===== src/rtl/fetch_seq_pkg.sv =====
// Shared constants for the fetch sequencer, instruction ROM and execute stage:
// opcode encodings, instruction field positions and the sequencer state type.
package fetch_seq_pkg;

   localparam logic [3:0] OP_ADD = 4'b0000;
   localparam logic [3:0] OP_MUL = 4'b0100;
   localparam logic [3:0] OP_DIV = 4'b0101;
   localparam logic [3:0] OP_OUT = 4'b0110;
   localparam logic [3:0] OP_JMP = 4'b0111;
   localparam logic [3:0] OP_HLT = 4'b1111;

   localparam int unsigned FIELD_W    = 4;
   localparam int unsigned OPCODE_LSB = 12;
   localparam int unsigned ADDR_LSB   = 8;
   localparam int unsigned AUX_LSB    = 4;
   localparam int unsigned INDEX_LSB  = 0;

   typedef enum logic [1:0] {
      StIdle  = 2'd0,
      StFetch = 2'd1,
      StIssue = 2'd2,
      StHalt  = 2'd3
   } fetch_state_e;

   // Opcodes that are handed to the execute stage (everything else is consumed here).
   function automatic logic is_issued_op(input logic [3:0] op);
      return (op == OP_ADD) || (op == OP_MUL) || (op == OP_DIV) || (op == OP_OUT);
   endfunction

endpackage


===== src/rtl/program_counter_reg.sv =====
// Program counter register: clear, load, increment with natural wrap, or hold.
module program_counter_reg #(
   parameter int unsigned ADDR_W = 4
) (
   input  logic              clk,
   input  logic              rst_n,
   input  logic              i_clear,
   input  logic              i_load,
   input  logic [ADDR_W-1:0] i_load_val,
   input  logic              i_inc,
   output logic [ADDR_W-1:0] o_pc
);

   logic [ADDR_W-1:0] r_pc;

   always_ff @(posedge clk or negedge rst_n) begin
      if (!rst_n) begin
         r_pc <= '0;
      end else if (i_clear) begin
         r_pc <= '0;
      end else if (i_load) begin
         r_pc <= i_load_val;
      end else if (i_inc) begin
         r_pc <= r_pc + 1'b1;
      end
   end

   assign o_pc = r_pc;

endmodule


===== src/rtl/instruction_fetch_sequencer.sv =====
// Fetches instructions from the ROM, splits them into fields and issues them to the
// execute stage over valid/ready. Define FETCH_SEQ_JUMP_EN to make opcode 0111 a jump.
module instruction_fetch_sequencer
   import fetch_seq_pkg::*;
#(
   parameter int unsigned ADDR_W  = 4,
   parameter int unsigned INSTR_W = 16
) (
   input  logic               clk,
   input  logic               rst_n,
   input  logic               start,
   output logic [ADDR_W-1:0]  program_counter,
   input  logic [INSTR_W-1:0] instruction,
   output logic               issue_valid,
   input  logic               issue_ready,
   output logic [3:0]         issue_opcode,
   output logic [3:0]         issue_addr,
   output logic [3:0]         issue_aux,
   output logic [3:0]         issue_index,
   output logic               busy,
   output logic               halted,
   output logic [7:0]         retired
);

   fetch_state_e r_state;
   logic         r_issue_valid;
   logic         r_busy;
   logic         r_halted;
   logic [7:0]   r_retired;
   logic [3:0]   r_opcode;
   logic [3:0]   r_addr;
   logic [3:0]   r_aux;
   logic [3:0]   r_index;

   logic [3:0]        w_op;
   logic              w_fetch;
   logic              w_transfer;
   logic              w_is_jmp;
   logic              w_is_hlt;
   logic              w_is_nop;
   logic              w_pc_clear;
   logic              w_pc_load;
   logic              w_pc_inc;
   logic [ADDR_W-1:0] w_jump_target;

   assign w_op          = instruction[OPCODE_LSB +: FIELD_W];
   assign w_fetch       = (r_state == StFetch);
   assign w_transfer    = (r_state == StIssue) && issue_ready;
   assign w_jump_target = ADDR_W'(instruction[INDEX_LSB +: FIELD_W]);
   assign w_is_hlt      = (w_op == OP_HLT);
`ifdef FETCH_SEQ_JUMP_EN
   assign w_is_jmp      = (w_op == OP_JMP);
`else
   assign w_is_jmp      = 1'b0;
`endif
   assign w_is_nop      = !is_issued_op(w_op) && !w_is_hlt && !w_is_jmp;

   // PC steps past an instruction either as it is consumed here (NOP) or when issued.
   assign w_pc_clear = (r_state == StHalt) && start;
   assign w_pc_load  = w_fetch && w_is_jmp;
   assign w_pc_inc   = (w_fetch && w_is_nop) || w_transfer;

   program_counter_reg #(
      .ADDR_W (ADDR_W)
   ) u_program_counter_reg (
      .clk        (clk),
      .rst_n      (rst_n),
      .i_clear    (w_pc_clear),
      .i_load     (w_pc_load),
      .i_load_val (w_jump_target),
      .i_inc      (w_pc_inc),
      .o_pc       (program_counter)
   );

   always_ff @(posedge clk or negedge rst_n) begin
      if (!rst_n) begin
         r_state       <= StIdle;
         r_issue_valid <= 1'b0;
         r_busy        <= 1'b0;
         r_halted      <= 1'b0;
         r_retired     <= 8'd0;
         r_opcode      <= 4'd0;
         r_addr        <= 4'd0;
         r_aux         <= 4'd0;
         r_index       <= 4'd0;
      end else begin
         case (r_state)
            StIdle: begin
               if (start) begin
                  r_state <= StFetch;
                  r_busy  <= 1'b1;
               end
            end
            StFetch: begin
               r_opcode <= w_op;
               r_addr   <= instruction[ADDR_LSB +: FIELD_W];
               r_aux    <= instruction[AUX_LSB +: FIELD_W];
               r_index  <= instruction[INDEX_LSB +: FIELD_W];
               if (w_is_hlt) begin
                  r_state  <= StHalt;
                  r_busy   <= 1'b0;
                  r_halted <= 1'b1;
               end else if (!w_is_nop && !w_is_jmp) begin
                  r_state       <= StIssue;
                  r_issue_valid <= 1'b1;
               end
            end
            StIssue: begin
               if (issue_ready) begin
                  r_state       <= StFetch;
                  r_issue_valid <= 1'b0;
                  if (r_retired != 8'hFF) begin
                     r_retired <= r_retired + 8'd1;
                  end
               end
            end
            StHalt: begin
               if (start) begin
                  r_state  <= StFetch;
                  r_busy   <= 1'b1;
                  r_halted <= 1'b0;
               end
            end
            default: r_state <= StIdle;
         endcase
      end
   end

   assign issue_valid  = r_issue_valid;
   assign issue_opcode = r_opcode;
   assign issue_addr   = r_addr;
   assign issue_aux    = r_aux;
   assign issue_index  = r_index;
   assign busy         = r_busy;
   assign halted       = r_halted;
   assign retired      = r_retired;

endmodule


===== config.mk =====
export PLATFORM = asap7
export DESIGN_NAME = instruction_fetch_sequencer
export DESIGN_NICKNAME = d
export VERILOG_FILES = /design/src/rtl/fetch_seq_pkg.sv /design/src/rtl/program_counter_reg.sv /design/src/rtl/instruction_fetch_sequencer.sv
export SDC_FILE = /design/constraint.sdc
export NUM_CORES = 1
export LEC_CHECK = 0
export ABC_AREA = 0
export BUFFER_PORTS_ARGS = -buffer_cell BUFx2_ASAP7_75t_R
export CORE_MARGIN = 1
export CORE_UTILIZATION = 30
export CORNER = WC
export CTS_CLUSTER_DIAMETER = 25
export DETAILED_ROUTE_END_ITERATION = 8
export PLACE_DENSITY = 0.62
export SLEW_MARGIN = 10
export SYNTH_ARGS = -nofsm -noshare
export SYNTH_HDL_FRONTEND = slang
export SYNTH_SLANG_ARGS = --single-unit

===== constraint.sdc =====
# times in ps, capacitances in fF
create_clock -name clk -period 381 [get_ports clk]
set_input_delay 57.15 -clock clk [delete_from_list [all_inputs] [get_ports clk]]
set_output_delay 57.15 -clock clk [all_outputs]
set_load 1 [all_outputs]

# After elaboration in Yosys (flattened, before gate mapping)
# Cells that the tools add are included.
# classes
n_mux,17
add_sub_neg,2
n_reduce_logical,22
n_eq_ne,15
# ops
cell,count
$eq 4x3->1 const B,3
$reduce_and 3->1,4
$add 8x1->8 const B,1
$mux 2,4
$mux 4,2
$ne 2x2->1 const B,4
$ne 8x8->1 const B,1
$reduce_bool 2->1,4
$mux 1,7
$pmux 1 s2,3
$pmux 2 s3,1
$add 4x1->4 const B,1
$eq 2x2->1 const B,2
$eq 4x4->1 const B,1
$logic_and 1x1->1,4
$logic_not 4->1,1
$logic_or 1x1->1,4
$ne 2x1->1 const B,2
$reduce_and 4->1,1
$ne 3x3->1 const B,1
$eq 2x1->1 const B,1
$logic_not 1->1,2
$logic_not 2->1,1
$reduce_or 2->1,1
# word_totals
word_cells,66
inputBits,20
ff_bits,33

# Depth between registers and ports, before layout
# Gate-level depths: netlist of the first run.
# logic_depth
word_depth,10
mapped_depth,7
mapped_depth_nobuf,5

# Hierarchy
# Synthesis of the first run repeated with hierarchy kept, for this count alone.
# hier_totals
hier_cells,176
area_unflattened_um2,24.567
# modules_own_cells
module,n_inst,seq_area_each_um2,area_each_um2,cells_per_inst
instruction_fetch_sequencer,1,10.993,20.281,143
program_counter_reg,1,1.516,4.287,33

# Worst setup path after synthesis of the first run
# Ideal clock, no wire load.
# synth_timing
kind,register -> register
start,register r_retired[3] (netlist: retired[3])
end,register r_retired[2] (netlist: retired[2])
arrival_ps,360.0
period_less_slack_ps,397.7
required_ps,343.3
path_stages_with_launch,6
setup_slack_ps,-16.7
setup_time_ps,37.7
cell_sequence,DFFASRHQNx1 > OR4x1 > OR5x1 > AND3x1 > NAND2x1 > XNOR2x1
# synth_between
elab_chain_cells,2
# synth_rtl
item,line_no,rtl
from (decl),instruction_fetch_sequencer.sv:29,logic [7:0] r_retired;
from (signal assigned),instruction_fetch_sequencer.sv:113,r_retired <= r_retired + 8'd1;
$ne 8x8->1,instruction_fetch_sequencer.sv:112,if (r_retired != 8'hFF) begin
$reduce_and 3->1 (no line),-,
# No other way between the ends.
# A chain may end at the register's enable or synchronous reset.

# Worst setup path after layout of the first run
# layout_timing
start,register r_retired[2] (netlist: retired[2])
end,register r_retired[6] (netlist: retired[6])
# layout_between
elab_chain_cells,2
elab_cells_between_ends,3
cone_classes,add/sub: 1; eq/ne: 1; reduce/logical: 1
# layout_rtl
item
branches (longest 2 deep; another with $add 8x1->8)
# Parallel ways; which one is timed is not known.

==> results.md, run 1 <==
* Outcome: finished clean
* Hold Crit Class: in -> async
* Final non-filler cell area at 31.6 um2
* F_max at 2700 MHz
* FF-to-FF path depth at 5
* P&R area growth vs syn at 34.2%
* Peak supply drop at 2.44 mV
* Top_reg_cell synth: DFFASRHQNx1
* DR pass1 iterations at 2
* Setup bufs post-CTS at 0
* Clock Sinks at 33
* Tcrit/Tclk final at 97.2%
* CTS buffer count at 5
* Fraction of registers with async set or reset after synthesis at 100%
* Max Transition Viols Final at 0
* Commonest non-fill, non-tap cell in the layout: BUFx2
* Worst-Margin Slew at 225 ps
* First-pass GRT wire length at 783 um
* Flops & latches, synth at 33
* Routed len/inst at 1.47 um
* Setup Viol. Count Final at 0
* Bufs on Longest Clock Path at 2
* DR DRC count at 0
* Post-cts repair resize count at 0
* Drt via density at 5.45
* Final TNS setup at 0 ps
* Num rows at 32
* Ant diodes at 0
* CP endpoint kind: flip-flop
* Drt initial violations at 28
* Post-synth design cell area at 23.6 um2
* Placed insts at 319
* Final hold vios at 0
* Gpl congestion at 0.525
* GRT M4 Usage at 2.94%
* Reg clk slew, reported paths at 46 ps
* Die ar. at 118 um2
* Syn avg cell area at 0.141 um2
* Maxcap violations at 0
* Clock skew at 7.13 ps
* CTS tree: built
* Setup repair after global routing missed its margin: true
* GR peak layer: M2
* Post-cts hold buffer count at 0
* IO Port Bufs at 50
* Pwr per Cell Area at 12,000 nW/um2
* GR Util M3 at 9.26%
* H-Tree Depth at 2
* Netlist cell types at 25
* Critical Path RT at 452 ps
* YS warnings at 1
* GRT Residual Overflow at 0
* Post-Layout Cell Count at 328
* Sequential-to-total area share from yosys stat at 53.1%
* Syn Inst Count at 167
* Chip Height at 10.9 um
* HPWL Detailed at 363 um
* Vias in the first global route at 1,761
* Leak at 289 nW
* Fillers at 454
* Share of layout cells above drive strength 1 at 33.7%
* Largest net degree at the start of global routing at 34
* Most frequent cells in the layout: BUFx2 (71), INVx1 (37), DFFASRHQNx1 (33), TIEHIx1 (33), AND3x1 (20)
* Worst skew pair latency at 75 ps
* Initial core utilization at 31.0%
* Die Wd at 10.9 um
* M2 Use GR at 11.7%
* CP Class: reg -> reg
* Core Footprint at 76.0 um2
* GRT Overall Usage at 5.21%
* Placed cell areas at 30.9 um2
* Worst setup SP type: flip-flop
* I/O pins at 51
* DRT antenna net count at 0
* Root buffer cell: BUFx2
* Fin nets at 284
* Relative slew slack at 29.6%
* DR vias at 1,787
* WL final at 481 um
* Fin crit period at 370 ps
* CP Data Arrival Time at 441 ps
* Final core utilization at 41.6%
* Hold WS at 19.6 ps
* Worst-path maximum fanout at 3
-- stage by stage --
step	total power [mW]	setup slack, ps
detailed placement	0.341	7.66
floorplan	0.282	-4.19
CTS	0.384	3.69
global placement	0.339	10.6
global route	0.400	-4.76
finish	0.380	10.5
-- metal layers --
layer  wire length, um  vias to the layer above
M7                   0                        -
M6                   0                        0
M5                  18                        0
M4                  48                       31
M3                 212                      104
M2                 201                      963
M1                   -                      689
-- Yosys cell counts (3+ instances only) --
cell / count / area share (%)
AND2x2: 6 / 2.2
OA21x2: 3 / 1.3
BUFx2: 7 / 2.2
AND3x2: 3 / 1.3
OR3x1: 8 / 3.0
AND3x1: 20 / 7.4
NAND2x1: 6 / 2.2
XNOR2x1: 4 / 3.0
AO21x1: 19 / 7.1
INVx1: 37 / 6.9
OAI21x1: 5 / 2.5
DFFASRHQNx1: 33 / 53
-- area by class of cell --
type / count / area (um2) / share of cell area (%)
Tie cell: 33 / 1.44 / 4.57
Sequential cell: 33 / 12.5 / 39.6
Multi-Input combinational cell: 88 / 8.73 / 27.6
Tap cell: 64 / 1.87 / 5.90
Clock buffer: 7 / 0.612 / 1.94
Timing Repair Buffer: 66 / 4.83 / 15.3
Inverter: 37 / 1.62 / 5.12
-- kinds of logic (layout without fill, tap and decap cells) --
| group | Yosys count | in the layout | synth area share [%] |
|---|---|---|---|
| fa+ha+maj | 1 | 1 | 0.557 |
| flops | 33 | 33 | 53.1 |
| xor+xnor | 5 | 5 | 3.65 |
| buf+inv | 45 | 110 | 9.65 |
| simple gates | 51 | 51 | 19.9 |
| other cells | 1 | 33 | 0.186 |
| compound gates | 31 | 31 | 12.9 |
-- power by group --
group	switching [mW]	internal (mW)
combinational	0.0962	0.0950
sequential	0.0162	0.129
clock	0.0244	0.0193
-- sequential cells by signal, indices dropped and copies added, names as in the netlist --
signal                      cells
busy                            1
issue_index                     4
u_program_counter_reg.o_pc      4
issue_aux                       4
retired                         8
halted                          1
issue_opcode                    4
r_state                         2
issue_addr                      4
issue_valid                     1
-- path summary, 6_finish.rpt --
check	start	slack [ps]	to
hold reg to reg	issue_valid	82	issue_valid
setup reg to reg	retired[2]	11	retired[6]
hold / removal	rst_n	20	u_program_counter_reg.o_pc[1]
setup / recovery	retired[2]	11	retired[6]
min in group clk	instruction[0]	24	issue_index[0]
max in group asynchronous	rst_n	310	issue_index[2]
-- worst max-delay path, stage by stage, from the launching register on --
cell         delay (ps)
DFFASRHQNx1         102
OR4x1                67
BUFx2                36
OR5x1                82
OR3x1                49
AND2x2               30
(Power assumes the default switching activity.)
==> run 2, diff against run 1 <==
GPL_TIMING_DRIVEN = 0   (was default)
==> run 2 against run 1 <==
Combinational power up 6%; clock power up 6.8%; via count down 1.9%; wire length down 1.7%; setup slack worse by 2.2 ps; global-route usage down 0.082 points; maximum frequency down 0.59%; final cell count up 1.2%; total power up 3.4%; critical endpoint is now u_program_counter_reg.o_pc[1].
==> results.md, run 2 (synthesis gave the netlist of run 1 again) <==
* CP Class: reg -> reg
* Fillers at 443 (-2.4%)
* Placed insts at 313 (-1.9%)
* Critical Path RT at 434 ps (-17 ps)
* Gpl congestion at 0.511 (-2.7%)
* Pwr per Cell Area at 12,300 nW/um2 (+2.0%)
* Clock skew at 7.10 ps (-0.0394 ps)
* Initial core utilization at 31.0% (unchanged)
* Drt via density at 5.28 (-3.1%)
* FF-to-FF path depth at 7 (+2)
* Die Wd at 10.9 um (unchanged)
* CP cell instances: BUFx3 -> INVx2 -> NOR3x1 -> AO33x2 -> BUFx6f -> NAND2x1 -> AND3x2
* CP bufs+invs at 3 (+2)
* CP peak stage delay at 94 ps (-8 ps)
* Ant diodes at 0 (unchanged)
* Final hold vios at 0 (unchanged)
* DR DRC count at 0 (unchanged)
* Final non-filler cell area at 32.0 um2 (+1.3%)
* CTS buffer count at 5 (unchanged)
* Tcrit/Tclk final at 97.8% (+0.58 points)
* H-Tree Depth at 2 (unchanged)
* Post-Layout Cell Count at 332 (+1.2%)
* Max Transition Viols Final at 0 (unchanged)
* Final TNS setup at 0 ps (unchanged)
* GRT Overall Usage at 5.12% (-0.082 points)
* Maxcap violations at 0 (unchanged)
* Num rows at 32 (unchanged)
* Largest net degree at the start of global routing at 34 (unchanged)
* I/O pins at 51 (unchanged)
* HPWL Detailed at 351 um (-3.5%)
* CTS tree: built
* Routed len/inst at 1.42 um (-2.8%)
* Max FFs per register at 8 (unchanged)
* Worst setup SP type: flip-flop
* Post-cts hold buffer count at 0 (unchanged)
* Worst skew pair latency at 75 ps (about the same)
* DRT antenna net count at 0 (unchanged)
* Leak at 296 nW (+2.5%)
* FF+latch area at 12.5 um2 (unchanged)
* Peak supply drop at 2.54 mV (+4.5%)
* CP top delay family: buffers and inverters
* Setup repair after global routing missed its margin: true
* Final Power at 0.393 mW (+3.4%)
* Worst-Margin Slew at 223 ps (-2.19 ps)
* Setup Viol. Count Final at 0 (unchanged)
* GRT Residual Overflow at 0 (unchanged)
* Share of layout cells above drive strength 1 at 35.1% (+1.4 points)
* DR pass1 iterations at 3 (+1)
* Clock Sinks at 33 (unchanged)
* First-pass GRT wire length at 776 um (-0.89%)
* Relative slew slack at 30.3% (+0.68 points)
* CP Data Arrival Time at 426 ps (-15 ps)
* Core Footprint at 76.0 um2 (unchanged)
* Bufs on Longest Clock Path at 2 (unchanged)
* Die ar. at 118 um2 (unchanged)
* RR Endpoint: u_program_counter_reg.o_pc[1]
* CP endpoint kind: flip-flop
* Drt initial violations at 41 (+46%)
* F_max at 2680 MHz (-0.59%)
* Fin crit period at 373 ps (+2.21 ps)
* Placed cell areas at 30.5 um2 (-1.2%)
* Outcome: finished clean
* CP max stage cell: DFFASRHQNx1
* P&R area growth vs syn at 36.0%
* DR vias at 1,753 (-1.9%)
* Area occupied by multi-input gates at 8.73 um2 (unchanged)
* Reg2reg setup slack at 8 ps (-2 ps)
* IO Port Bufs at 50 (unchanged)
* Most frequent cells in the layout: BUFx2 (70), INVx1 (36), DFFASRHQNx1 (33), TIEHIx1 (33), AND3x1 (20)
* Hold Crit Class: in -> async
* Reg clk slew, reported paths at 50 ps (+4 ps)
* WL final at 473 um (-1.7%)
* Commonest non-fill, non-tap cell in the layout: BUFx2
* Chip Height at 10.9 um (unchanged)
* Root buffer cell: BUFx2
* Fin nets at 287 (+1.1%)
* Vias in the first global route at 1,683 (-4.4%)
* Reg2reg start: r_state[1]
* Worst-path maximum fanout at 7 (+4)
==> run 2: changes by cell type in the layout (fill, tap and decap cells not counted) <==
| cell | before | now |
|---|---|---|
| BUFx3 | 1 | 4 |
| INVx2 | 0 | 1 |
| INVx3 | 0 | 1 |
| BUFx2 | 71 | 70 |
| BUFx6f | 0 | 1 |
| INVx1 | 37 | 36 |
==> run 2: repair_timing <==
action                                  in CTS  in global routing
endpoints found under the setup margin      17                 17
pin swaps                                    2                  2
setup buffers                                9                  2
gates resized for setup                      1                  1
==> run 2: how the worst max path moves through the flow <==
stage	start	cells after the start	end	slack, ps
2_1_floorplan	retired[3]	5	retired[2]	-4
3_3_place_gp	retired[3]	5	retired[2]	-24
3_5_place_dp	retired[3]	5	retired[2]	-27
4_1_cts	r_state[1]	7	u_program_counter_reg.o_pc[1]	0.5
5_1_grt	retired[0]	5	retired[2]	-4
6_report	r_state[1]	7	u_program_counter_reg.o_pc[1]	8
==> run 2: power breakdown <==
| group | internal, mW | leakage, nW | total, mW | switching (mW) |
|---|---|---|---|---|
| Combinational | 0.103 | 205 | 0.202 | 0.0983 |
| Sequential | 0.129 | 81.1 | 0.145 | 0.0157 |
| Clock | 0.0202 | 10.0 | 0.0468 | 0.0266 |
| Total | 0.252 | 296 | 0.393 | 0.141 |
==> run 2: cell type report <==
type	instances	share of cell area (%)
Buffer	8	2.09
Clock buffer	7	1.91
Clock inverter	1	0.228
Inverter	37	5.10
Multi-Input combinational cell	88	27.3
Sequential cell	33	39.1
Tap cell	64	5.83
Tie cell	33	4.51
Timing Repair Buffer	61	14.0
==> run 2: stage by stage <==
step / util [%] / setup WS (ps) / hold slack [ps]
global placement: 40.1 / -24.1 / 82.6
CTS: 41.9 / 0.495 / 18.5
detailed placement: 40.1 / -26.8 / 83.8
finish: 42.1 / 8.29 / 14.6
global route: 42.1 / -4.27 / 15.1
floorplan: - / -4.19 / 28.9
==> run 2: layer usage <==
| layer | GRT usage [%] | wire length (um) | vias up |
|---|---|---|---|
| M7 | 0 | 0 | - |
| M3 | 9.13 | 214 | 91 |
| M6 | 0 | 0 | 0 |
| M4 | 2.84 | 50 | 32 |
| M5 | 1.94 | 21 | 0 |
| M2 | 11.4 | 187 | 935 |
| M1 | - | - | 695 |
